## src/rtl/peak_readout.sv

```systemverilog
// Peak readout: snapshots one hisBuilderFSM's per-pixel peaks and streams them
// out as valid/ready beats with a saturated fine-stage window around each peak.
module peak_readout #(
   parameter int NP       = 10,
   parameter int PIX_NUM  = 3,
   parameter int WIN_HALF = 4,
   parameter int IDX_W    = $clog2(PIX_NUM)
) (
   input  logic             clk,
   input  logic             res,
   input  logic             peakValid,
   input  logic [NP-1:0]    peakResult [PIX_NUM],
   input  logic             outReady,
   input  logic             clrOvr,
   output logic             outValid,
   output logic [IDX_W-1:0] outPixel,
   output logic [NP-1:0]    outPeak,
   output logic [NP-1:0]    outWinLo,
   output logic [NP-1:0]    outWinHi,
   output logic             outEmpty,
   output logic             busy,
   output logic             overrun
);

   typedef enum logic [0:0] {IDLE = 1'b0, SEND = 1'b1} state_t;

   state_t           state;
   state_t           next_state;
   logic [IDX_W-1:0] idx;
   logic [IDX_W-1:0] next_idx;
   logic [NP-1:0]    shadow [PIX_NUM];
   logic             handshake;
   logic             last_beat;
   logic             accept;
   logic             ovr_set;
   logic [NP-1:0]    sel_peak;
   logic             nxt_valid;
   logic [IDX_W-1:0] nxt_pixel;
   logic [NP-1:0]    nxt_peak;
   logic [NP-1:0]    nxt_lo;
   logic [NP-1:0]    nxt_hi;
   logic             nxt_empty;

   function automatic logic [NP-1:0] win_lo(input logic [NP-1:0] peak);
      logic [NP:0] wide;
      wide = {1'b0, peak};
      if (wide >= (NP+1)'(WIN_HALF)) begin
         win_lo = NP'(wide - (NP+1)'(WIN_HALF));
      end else begin
         win_lo = '0;
      end
   endfunction

   function automatic logic [NP-1:0] win_hi(input logic [NP-1:0] peak);
      logic [NP:0] wide;
      wide = {1'b0, peak} + (NP+1)'(WIN_HALF);
      if (wide[NP]) begin
         win_hi = '1;
      end else begin
         win_hi = wide[NP-1:0];
      end
   endfunction

   // A new snapshot is taken when idle, or when the final beat of the current
   // frame is handed off in the same cycle; any other peakValid is an overrun.
   always_comb begin
      handshake = (state == SEND) && outReady;
      last_beat = (idx == IDX_W'(PIX_NUM - 1));
      accept    = peakValid && ((state == IDLE) || (handshake && last_beat));
      ovr_set   = peakValid && (state == SEND) && !(handshake && last_beat);
   end

   // State register.
   always_ff @(posedge clk or negedge res) begin
      if (!res) begin
         state <= IDLE;
      end else begin
         state <= next_state;
      end
   end

   // Next-state and next-index logic.
   always_comb begin
      next_state = state;
      next_idx   = idx;
      case (state)
         IDLE: begin
            if (accept) begin
               next_state = SEND;
            end else begin
               next_state = IDLE;
            end
         end
         SEND: begin
            if (handshake && last_beat && !accept) begin
               next_state = IDLE;
            end else begin
               next_state = SEND;
            end
         end
         default: next_state = IDLE;
      endcase
      if (accept) begin
         next_idx = '0;
      end else if (handshake && !last_beat) begin
         next_idx = idx + IDX_W'(1);
      end else if (handshake) begin
         next_idx = '0;
      end else begin
         next_idx = idx;
      end
   end

   // Output values for the beat that will be presented after the next edge.
   always_comb begin
      if (accept) begin
         sel_peak = peakResult[0];
      end else begin
         sel_peak = shadow[next_idx];
      end
      if (next_state == SEND) begin
         nxt_valid = 1'b1;
         nxt_pixel = next_idx;
         nxt_peak  = sel_peak;
         nxt_lo    = win_lo(sel_peak);
         nxt_hi    = win_hi(sel_peak);
         nxt_empty = (sel_peak == NP'(0));
      end else begin
         nxt_valid = 1'b0;
         nxt_pixel = '0;
         nxt_peak  = '0;
         nxt_lo    = '0;
         nxt_hi    = '0;
         nxt_empty = 1'b0;
      end
   end

   // Index, snapshot and sticky overrun; a new overrun wins over clrOvr.
   always_ff @(posedge clk or negedge res) begin
      if (!res) begin
         idx     <= '0;
         overrun <= 1'b0;
         for (int i = 0; i < PIX_NUM; i++) begin
            shadow[i] <= '0;
         end
      end else begin
         idx <= next_idx;
         if (ovr_set) begin
            overrun <= 1'b1;
         end else if (clrOvr) begin
            overrun <= 1'b0;
         end else begin
            overrun <= overrun;
         end
         if (accept) begin
            for (int i = 0; i < PIX_NUM; i++) begin
               shadow[i] <= peakResult[i];
            end
         end
      end
   end

   // Registered beat outputs.
   always_ff @(posedge clk or negedge res) begin
      if (!res) begin
         outValid <= 1'b0;
         outPixel <= '0;
         outPeak  <= '0;
         outWinLo <= '0;
         outWinHi <= '0;
         outEmpty <= 1'b0;
      end else begin
         outValid <= nxt_valid;
         outPixel <= nxt_pixel;
         outPeak  <= nxt_peak;
         outWinLo <= nxt_lo;
         outWinHi <= nxt_hi;
         outEmpty <= nxt_empty;
      end
   end

   assign busy = (state == SEND);

endmodule
```

## config.mk

```make
export PLATFORM = asap7
export DESIGN_NAME = peak_readout
export DESIGN_NICKNAME = d
export VERILOG_FILES = /design/src/rtl/peak_readout.sv
export SDC_FILE = /design/constraint.sdc
export NUM_CORES = 1
export LEC_CHECK = 0
export ABC_AREA = 1
export BUFFER_PORTS_ARGS = -buffer_cell BUFx2_ASAP7_75t_R
export CAP_MARGIN = 20
export CORE_ASPECT_RATIO = 1.75
export CORE_MARGIN = 1.2
export CORE_UTILIZATION = 28
export CORNER = BC
export DETAILED_ROUTE_END_ITERATION = 12
export PLACE_DENSITY = 0.45
export SYNTH_ARGS = -nofsm -noshare
export SYNTH_HDL_FRONTEND = slang
export SYNTH_SLANG_ARGS = --single-unit
```

## constraint.sdc

```tcl
# times in ps, capacitances in fF
create_clock -name clk -period 340 [get_ports clk]
set_input_delay 51 -clock clk [delete_from_list [all_inputs] [get_ports clk]]
set_output_delay 51 -clock clk [all_outputs]
set_load 3 [all_outputs]
```

# Yosys cells after proc, flatten, opt, wreduce, memory -nomap -nowiden
# Index checks and enable logic that the tools add are counted.
# Widths: inputs -> output; s select.
classes:
  eq_ne: 1
  n_mux: 20
  bitwise: 2
  magnitude_cmp: 2
  addsub: 3
  reduce_logical: 13
ops:
  columns: ["operator", "n"]
  rows:
  - ["$mux 10", 8]
  - ["$bmux 10 s2", 1]
  - ["$add 10x3->11 const B", 1]
  - ["$ge 10x3->1 const B", 1]
  - ["$logic_not 10->1", 1]
  - ["$sub 10x3->10 const B", 1]
  - ["$mux 2", 4]
  - ["$logic_and 1x1->1", 7]
  - ["$mux 1", 6]
  - ["$ge 3x3->1 const B", 1]
  - ["$logic_not 1->1", 3]
  - ["$not 2->3", 1]
  - ["$add 2x1->2 const B", 1]
  - ["$eq 2x2->1 const B", 1]
  - ["$pmux 1 s2", 1]
  - ["$reduce_bool 2->1", 1]
  - ["$logic_or 1x1->1", 1]
  - ["$not 1->1", 1]
word_totals:
  reg_bits: 68
  output_inout_bits: 36
  word_cells: 53

# Logic depth before layout (Yosys ltp)
# Gate-level depths: netlist of the first run.
depth:
  ltp_word: 13
  depth_mapped: 14

# Worst setup path after synthesis of the first run
# Ideal clock, no wire load.
synth_timing:
  kind: "flip-flop to flip-flop"
  start: "register outValid (netlist name)"
  end: "register outWinLo[0]"
  setup_ps: 14.6
  required_time_ps: 325.4
  stages_incl_launch_ff: 14
  slack_ps: 51.5
  arrival_ps: 273.9
  path_buffers: 1
  synth_period_minus_slack_ps: 288.5
  cell_sequence: "DFFASRHQNx1 -> INVx5 -> NAND2x2 -> OAI21x1 -> NOR2x2 -> BUFx6f -> NAND2x1 -> AOI21x1 -> OAI21x1 -> NOR2x2 -> INVx2 -> NOR2x2 -> NAND2x2 -> AND2x2"
synth_lines:
  columns: ["item", "line", "source"]
  rows:
  - ["to (signal assigned)", "176", "outWinLo <= nxt_lo;"]
  - ["to (decl)", "18", "output logic [NP-1:0] outWinLo,"]

==> results of run 1 <==
[sequential cells by signal, indices dropped and copies added, names as in the netlist]
name,count
outPixel,2
outValid,1
outEmpty,1
idx,2
shadow,30
outWinHi,10
outWinLo,10
overrun,1
outPeak,10
[worst max-delay path: cells and delay by family (launching register included)]
| kind | cells | cell delay, ps |
|---|---|---|
| AND/OR/NAND/NOR | 8 | 136 |
| flip-flops | 1 | 63 |
| AO/OA/AOI/OAI | 3 | 59 |
| buffers and inverters | 2 | 43 |
[layout make-up]
| cell class | instances | area (um2) | share of cell area [%] |
|---|---|---|---|
| multi-input combinational | 218 | 22.9 | 34.6 |
| clock inverter | 2 | 0.160 | 0.242 |
| timing repair buffer | 78 | 5.86 | 8.83 |
| sequential | 67 | 25.4 | 38.3 |
| tap | 132 | 3.85 | 5.80 |
| inverter | 74 | 3.38 | 5.09 |
| clock buffer | 14 | 1.87 | 2.81 |
| tie | 67 | 2.93 | 4.41 |
[per-stage QoR]
| stage | instance area (um2) | power (mW) | hold slack [ps] |
|---|---|---|---|
| after CTS | 66.4 | 2.13 | 6.37 |
| after global routing | 66.4 | 2.20 | 5.58 |
| after floorplan | 55.6 | 1.67 | 34.1 |
| after global placement | 64.4 | 1.87 | 39.2 |
| final | 66.4 | 2.10 | 8.79 |
| after detailed placement | 64.4 | 1.88 | 39.5 |
[cell usage in the layout (no fill, tap or decap)]
cell type	instances
NAND2x2	6
BUFx3	7
AND2x2	19
AO31x2	1
AO21x1	27
XOR2x2	5
BUFx4	9
BUFx2	71
AOI21x1	33
BUFx6f	1
BUFx12	3
NAND2x1	24
INVx1	69
INVx3	1
TIEHIx1	67
OAI22x1	1
NOR2x2	9
DFFASRHQNx1	67
INVx5	1
INVx2	3
OAI21x1	31
INVx4	2
NOR2x1	53
NAND3x1	5
BUFx8	1
NOR3x1	2
AO32x1	2
[cell families after synthesis]
kind of cell / after synthesis / synth area share, %
XOR/XNOR: 5 / 1.52
other: 1 / 0.0829
AO/OA/AOI/OAI: 95 / 19.8
buffers and inverters: 86 / 8.24
flip-flops: 67 / 48.2
AND/OR/NAND/NOR: 118 / 22.2
[power by group through the flow]
stage / clock, mW / combinational, mW / sequential, mW
finish: 0.250 / 1.24 / 0.609
global route: 0.265 / 1.32 / 0.617
CTS: 0.255 / 1.26 / 0.611
detailed placement: 0 / 1.26 / 0.619
global placement: 0 / 1.26 / 0.619
floorplan: 0 / 1.07 / 0.607
[routing by layer]
metal / up-vias / share of wire, % / wire [um]
M5: 0 / 5.3 / 54
M2: 1792 / 35 / 354
M1: 1359 / - / -
M4: 52 / 4.8 / 49
M7: - / 0 / 0
M3: 105 / 55 / 567
M6: 0 / 0 / 0
[how the worst max path moves through the flow]
stage             start          end  slack (ps)  depth (start not counted)
2_1_floorplan  outValid  outWinLo[0]          51                         13
3_3_place_gp   outReady  outWinLo[1]          22                         14
3_5_place_dp   outValid  outWinLo[0]          20                         13
4_1_cts        outValid  outWinLo[0]          17                         13
5_1_grt        outValid  outWinHi[8]           5                         14
6_report       outValid  outWinLo[0]          18                         13
==> results.txt, run 1 <==
outcome: complete, no violations
gr usage total: 5.10%
Net Sw Power: 0.938 mW
fillers: 971
ys async rst share: 100%
CP peak stage delay: 63 ps
CTS max path bufs: 2
Area Overhead vs Synth: 25.9%
leakage: 29.5 nW
CP startpoint kind: flip-flop
number of max-slew violations in the final report: 0
row cnt: 66
Most used DFF post-synth: DFFASRHQNx1
top cells by count, synth: INVx1 (69), DFFASRHQNx1 (67), NOR2x1 (53)
Final Util: 36.1%
cell taking the most area after synthesis: DFFASRHQNx1
first-pass GRT wire length: 1.71 mm
layout cell share with drive strength beyond 1: 26.7%
post_cts resized: 0
RSZ-0062 raised after global routing: false
CTS clock-pin slew for the worst setup and hold paths: 16 ps
Yosys reg bits: 67
maximum capacitance violations: 0
Hold Vio Cnt, Final: 0
Max-slew headroom: 27.9%
Req. time, crit path: 374 ps
IO Count: 71
clock root buffer master: BUFx4
Starting Density: 28.7%
flop-to-flop setup slack: 18 ps
drt first pass iters: 5
setup_tns: 0 ps
CP max FO: 9
DR WL/cell: 1.57 um
DR vias/cell: 5.07
Sw Ratio: 44.7%
Max Freq: 3110 MHz
postcts setup bufs: 0
CTS Buf Count: 9
clock network power share: 11.9%
hold depth: 2
final wirelength: 1.03 mm
Post-Syn Area: 52.7 um2
cts hold-fix bufs: 0
peak supply drop: 6.41 mV
Tmin final: 322 ps
vias: 3308
pin count of the biggest net entering global routing: 68
sequential fraction of the synthesis area: 48.2%
Worst-Margin Slew: 231 ps
Inserted Diodes: 0
die area: 263 um2
synth top area cells: DFFASRHQNx1 (48%), NOR2x1 (8.8%), AOI21x1 (7.3%), OAI21x1 (6.9%), INVx1 (5.7%)
Syn Inst Count: 372
pre-CTS WS: 20.0 ps
DP HPWL: 836 um
most common cell in the synthesized netlist: INVx1
final worst path period share: 94.6%
grt total ovfl: 0
antenna viol nets, final: 0
pwr dens: 31600 nW/um2
Avg Cell Area, Syn: 0.142 um2
CP cell instances: INVx5, NAND2x2, OAI21x1, NOR2x2, BUFx3, NAND2x1, AOI21x1, OAI21x1, NOR2x2, NAND2x2, NOR2x2, NAND2x2, AND2x2
M2 Use GR: 9.43%
Worst Skew: 2.84 ps
Flop pwr share: 29.0%
CTS tree: done
width of the die: 12.8 um
clk sink count: 67
routability cong.: 0.519
final instance count without filler cells: 652
DRC Markers: 0
FF-to-FF Start: outValid
Hold Path Class: in -> reg
worst-skew pair later-pin latency: 47 ps
die height: 20.6 um
end of the worst hold path: overrun
Distinct cells, synth: 23
H-tree depth: 3
final setup fails: 0
Synth Warn #: 1
vias in the first global route: 3421
Pint: 1.16 mW
Top Usage Layer GRT: M3
1st-iter DRT viols: 61
final worst slack: 18.4 ps
Setup CP Type: reg -> reg
hold path start: clrOvr
Reg2Reg Capture Point: outWinLo[0]
Floorplan Core Area: 184 um2
dpl cells: 636
Nets: 550
Gate power share: 59.1%
Crit path arrival time: 355 ps
Yosys top cell area share: 48.2%
Buffers on Ports: 70
M4 Use GR: 1.67%
M3 GRT Util: 11.1%
Worst Setup End Kind: flip-flop
critical path's slowest cell: DFFASRHQNx1
reg2reg path depth: 13
Power figures use the tool's default switching activity.
==> inputs of run 2 (changes only) <==
--- a/config.mk
+++ b/config.mk
@@ -9,11 +9,11 @@
 export BUFFER_PORTS_ARGS = -buffer_cell BUFx2_ASAP7_75t_R
 export CAP_MARGIN = 20
 export CORE_ASPECT_RATIO = 1.75
-export CORE_MARGIN = 1.2
 export CORE_UTILIZATION = 28
 export CORNER = BC
 export DETAILED_ROUTE_END_ITERATION = 12
 export PLACE_DENSITY = 0.45
+export SLEW_MARGIN = 20
 export SYNTH_ARGS = -nofsm -noshare
 export SYNTH_HDL_FRONTEND = slang
 export SYNTH_SLANG_ARGS = --single-unit
==> constraint.sdc (replaced) <==
# times in ps, capacitances in fF
create_clock -name clk -period 380 [get_ports clk]
set_input_delay 57 -clock clk [delete_from_list [all_inputs] [get_ports clk]]
set_output_delay 57 -clock clk [all_outputs]
set_load 3 [all_outputs]
==> results.txt, run 2 (synthesized netlist as in run 1, its figures left out) <==
Worst Setup End Kind: flip-flop
die height: 20.2 um
maximum capacitance violations: 0
max reg flops: 30
final worst path period share: 83.7%
FF+latch area: 25.4 um2
1st-iter DRT viols: 72
Setup CP Type: reg -> reg
die area: 249 um2
peak supply drop: 6.68 mV
Hold Path Class: in -> reg
layout cell share with drive strength beyond 1: 26.6%
drt first pass iters: 2
reg2reg path depth: 13
row cnt: 66
Multi-input gate area: 22.9 um2
Area Overhead vs Synth: 25.4%
pin count of the biggest net entering global routing: 36
end of the worst hold path: overrun
clock root buffer master: BUFx4
antenna viol nets, final: 0
fillers: 1010
Biggest register: shadow
CP startpoint kind: flip-flop
outcome: complete, no violations
CTS Buf Count: 9
leakage: 29.3 nW
width of the die: 12.4 um
first-pass GRT wire length: 1.67 mm
hold path start: clrOvr
routability cong.: 0.544
setup_tns: 0 ps
Hold Vio Cnt, Final: 0
post_cts resized: 0
DRC Markers: 0
pwr dens: 27900 nW/um2
Top Family by Delay on Critical Path: compound AO/OA/AOI/OAI gates
hold depth: 2
Buf/Inv on CP: 3
CTS tree: done
CTS max path bufs: 2
FF-to-FF Start: outValid
Nets: 550
final wirelength: 1.01 mm
Max-slew headroom: 64.2%
postcts setup bufs: 0
commonest non-fill, non-tap cell in the layout: BUFx2
flop-to-flop setup slack: 62 ps
CTS clock-pin slew for the worst setup and hold paths: 16 ps
Worst Skew: 3.05 ps
Starting Density: 28.7%
Floorplan Core Area: 184 um2
critical path's slowest cell: DFFASRHQNx1
Req. time, crit path: 412 ps
CP cell instances: INVx5, NAND2x2, NAND2x1, OAI21x1, BUFx3, INVx1, OAI21x1, OAI21x1, AOI21x1, NAND2x1, NOR2x1, AO31x2, NOR2x1
DP HPWL: 831 um
dpl cells: 636
CP max FO: 12
IO Count: 71
vias: 3255
clk sink count: 67
DR vias/cell: 5.00
CP peak stage delay: 63 ps
final setup fails: 0
H-tree depth: 3
Reg2Reg Capture Point: outWinLo[4]
DR WL/cell: 1.55 um
vias in the first global route: 3418
Max Freq: 3140 MHz
commonest cells after routing, fill and taps aside: BUFx2 (72), INVx1 (69), DFFASRHQNx1 (67), TIEHIx1 (67), NOR2x1 (53)
number of max-slew violations in the final report: 0
grt total ovfl: 0
worst-skew pair later-pin latency: 46 ps
Crit path arrival time: 350 ps
Buffers on Ports: 70
cts hold-fix bufs: 0
total power: 1.84 mW
RSZ-0062 raised after global routing: false
Tmin final: 318 ps
gr usage total: 5.36%
Inserted Diodes: 0
final instance count without filler cells: 651
Worst-Margin Slew: 114 ps
most used cell, CP: OAI21x1
[run 2: changes by cell type in the layout (fill, tap and decap cells not counted), sizes merged]
cell	previous run	this run
INV	76	75
[run 2: per-layer routing]
layer	vias to the layer above	wire length, um	share of wire (%)	track usage [%]
M1	1358	-	-	-
M3	107	548	54	11.5
M6	0	0	0	0
M2	1737	332	33	9.84
M7	-	0	0	0
M4	53	57	5.7	1.57
M5	0	67	6.7	3.17
[run 2: worst reg2reg max path: cells and delay by family (launching register included)]
| kind | cells | stage delay [ps] |
|---|---|---|
| AND/OR/NAND/NOR | 5 | 75 |
| flip-flops | 1 | 63 |
| buffers and inverters | 3 | 77 |
| AO/OA/AOI/OAI | 5 | 90 |
[run 2: cell type report]
cell class,instances,area share (%)
multi-input cells,218,34.7
clock inverters,1,0.110
inverters,74,5.11
flip-flops and latches,67,38.4
tie cells,67,4.43
well taps,132,5.82
clock buffers,14,2.49
repair buffers,78,8.95
[run 2: how the worst max path moves through the flow]
stage | from | to | slack, ps | depth (start not counted)
CTS | outValid | outWinLo[4] | 60 | 12
global placement | outReady | outWinLo[3] | 63 | 13
global route | outValid | outWinLo[4] | 48 | 12
finish | outValid | outWinLo[4] | 62 | 13
floorplan | outValid | outWinLo[0] | 91 | 13
detailed placement | outReady | outWinLo[4] | 59 | 13
[run 2: power breakdown]
part / switching (mW) / internal [mW] / total, mW / leakage, nW
sequential: 0.0840 / 0.461 / 0.545 / 7.70
combinational: 0.656 / 0.447 / 1.10 / 20.2
clock: 0.0893 / 0.105 / 0.195 / 1.35
[run 2: metrics by stage]
step,hold slack [ps],setup slack [ps],utilization (%),area (um2)
5_1_grt,11.0,48.0,36.0,66.1
4_1_cts,11.9,60.1,36.0,66.1
3_5_place_dp,39.3,59.0,35.1,64.4
6_report,15.0,62.0,36.0,66.1
3_3_place_gp,38.8,62.5,35.1,64.4
2_1_floorplan,37.8,91.5,-,55.6
==> inputs of run 3 (changes only) <==
--- a/config.mk
+++ b/config.mk
@@ -12,7 +12,7 @@
 export CORE_UTILIZATION = 28
 export CORNER = BC
 export DETAILED_ROUTE_END_ITERATION = 12
-export PLACE_DENSITY = 0.45
+export PLACE_DENSITY = 0.47
 export SLEW_MARGIN = 20
 export SYNTH_ARGS = -nofsm -noshare
 export SYNTH_HDL_FRONTEND = slang
==> constraint.sdc (replaced) <==
# times in ps, capacitances in fF
create_clock -name clk -period 282 [get_ports clk]
set_input_delay 42.3 -clock clk [delete_from_list [all_inputs] [get_ports clk]]
set_output_delay 42.3 -clock clk [all_outputs]
set_load 3 [all_outputs]
==> results.txt, run 3 (synthesized netlist as in run 1, its figures left out) <==
width of the die: 12.4 um
row cnt: 66
Starting Density: 28.7%
vias in the first global route: 3566
peak supply drop: 9.33 mV
worst-skew pair later-pin latency: 47 ps
CTS clock-pin slew for the worst setup and hold paths: 16 ps
CP startpoint kind: flip-flop
Tmin final: 272 ps
Hold Vio Cnt, Final: 0
routability cong.: 0.505
RSZ-0062 raised after global routing: true
CTS tree: done
antenna viol nets, final: 0
CP max FO: 7
commonest non-fill, non-tap cell in the layout: BUFx2
Area Overhead vs Synth: 34.0%
pwr dens: 38800 nW/um2
Floorplan Core Area: 184 um2
CTS max path bufs: 2
Sw Ratio: 43.1%
H-tree depth: 3
DRC Markers: 0
die area: 249 um2
final instance count without filler cells: 693
leakage: 33.8 nW
Nets: 592
DR vias/cell: 4.98
clock root buffer master: BUFx4
grt total ovfl: 0
IO Count: 71
Hold Path Class: in -> async
layout cell share with drive strength beyond 1: 33.0%
clock network power share: 10.0%
Inserted Diodes: 0
Flop pwr share: 26.6%
flop-to-flop setup slack: 10 ps
dpl cells: 661
clk sink count: 67
Multi-input gate area: 23.2 um2
Pint: 1.56 mW
vias: 3451
first-pass GRT wire length: 1.70 mm
outcome: complete, no violations
Worst Skew: 3.53 ps
max reg flops: 30
drt first pass iters: 2
DR WL/cell: 1.46 um
total power: 2.74 mW
gr usage total: 5.42%
Buffers on Ports: 70
Reg2Reg Capture Point: outWinHi[0]
final setup fails: 0
FF+latch area: 25.4 um2
Max Freq: 3670 MHz
final worst path period share: 96.6%
reg2reg path depth: 14
DP HPWL: 848 um
Biggest register: shadow
final wirelength: 1.01 mm
fillers: 991
Crit path arrival time: 314 ps
Worst-Margin Slew: 134 ps
Max-slew headroom: 58.2%
CTS Buf Count: 9
number of max-slew violations in the final report: 0
die height: 20.2 um
Req. time, crit path: 323 ps
FF-to-FF Start: outValid
pin count of the biggest net entering global routing: 35
Worst Setup End Kind: flip-flop
commonest cells after routing, fill and taps aside: BUFx2 (71), INVx1 (67), DFFASRHQNx1 (67), TIEHIx1 (67), NOR2x1 (53)
maximum capacitance violations: 0
1st-iter DRT viols: 34
Setup CP Type: reg -> reg
Net Sw Power: 1.18 mW
Gate power share: 63.4%
[run 3: cell count changes in the layout (fill, tap and decap cells not counted), moves of 2 or more]
cell | before | now
INVx1 | 69 | 67
NAND2x2 | 6 | 8
NAND2x1 | 24 | 22
BUFx6f | 2 | 10
INVx2 | 3 | 5
BUFx3 | 6 | 37
BUFx4f | 0 | 2
[run 3: area by class of cell]
type	instances	area share, %
repair buffers	120	14.3
multi-input cells	218	32.8
clock buffers	12	2.21
tie cells	67	4.15
well taps	132	5.45
clock inverters	3	0.330
inverters	74	4.83
flip-flops and latches	67	35.9
[run 3: through the flow]
step / hold slack (ps) / area [um2] / setup WS, ps / utilization, % / TNS, ps
floorplan: 25.4 / 55.7 / -2.33 / - / -6.23
global placement: 39.0 / 67.0 / 2.65 / 36.5 / 0
detailed placement: 39.5 / 67.0 / 0.147 / 36.5 / 0
CTS: 3.21 / 68.9 / 0.871 / 37.5 / 0
global route: 3.17 / 70.7 / -1.73 / 38.5 / -9.52
finish: 5.82 / 70.7 / 9.53 / 38.5 / 0
[run 3: worst max-delay path, cell delays in order (launching register included)]
cell and delay [ps]:
DFFASRHQNx1 56, INVx5 10, NAND2x2 11, NAND2x1 12, OAI21x1 15, BUFx6f 19
BUFx4f 19, NAND3x1 16, OAI21x1 11, AOI21x1 18, NOR2x2 15, NAND2x2 19
INVx4 9, NAND2x2 20, AOI21x1 10
[run 3: routing by layer]
| layer | wire (um) | vias up | part of all wire, % | track usage, % |
|---|---|---|---|---|
| M2 | 341 | 1847 | 34 | 9.83 |
| M6 | 0 | 0 | 0 | 0 |
| M1 | - | 1441 | - | - |
| M4 | 54 | 48 | 5.3 | 1.49 |
| M3 | 562 | 115 | 55 | 12.1 |
| M5 | 55 | 0 | 5.4 | 2.82 |
| M7 | 0 | - | 0 | 0 |
[run 3: worst max-delay path by stage]
| stage | cells after the start | start | slack (ps) | endpoint |
|---|---|---|---|---|
| after CTS | 12 | outValid | 0.9 | outWinLo[5] |
| after global routing | 14 | outValid | -2 | outWinHi[3] |
| after detailed placement | 14 | outReady | 0.1 | outWinLo[1] |
| after floorplan | 12 | outValid | -2 | outWinHi[6] |
| after global placement | 14 | outReady | 3 | outWinLo[1] |
| final | 14 | outValid | 10 | outWinHi[0] |
[run 3: power by group through the flow]
stage                     registers (mW)  logic (mW)  clock network, mW
after floorplan                    0.733        1.29                  0
after global placement             0.742        1.66                  0
after detailed placement           0.742        1.66                  0
after CTS                          0.732        1.67              0.283
after global routing               0.739        1.84              0.292
final                              0.729        1.74              0.276
[run 3: timing repair]
item	CTS	global route
setup endpoints to repair	1	18
endpoints found under the hold margin	1	0
pin swaps	1	11
hold buffers	1	0
setup buffers	0	16
gates resized for setup	0	9
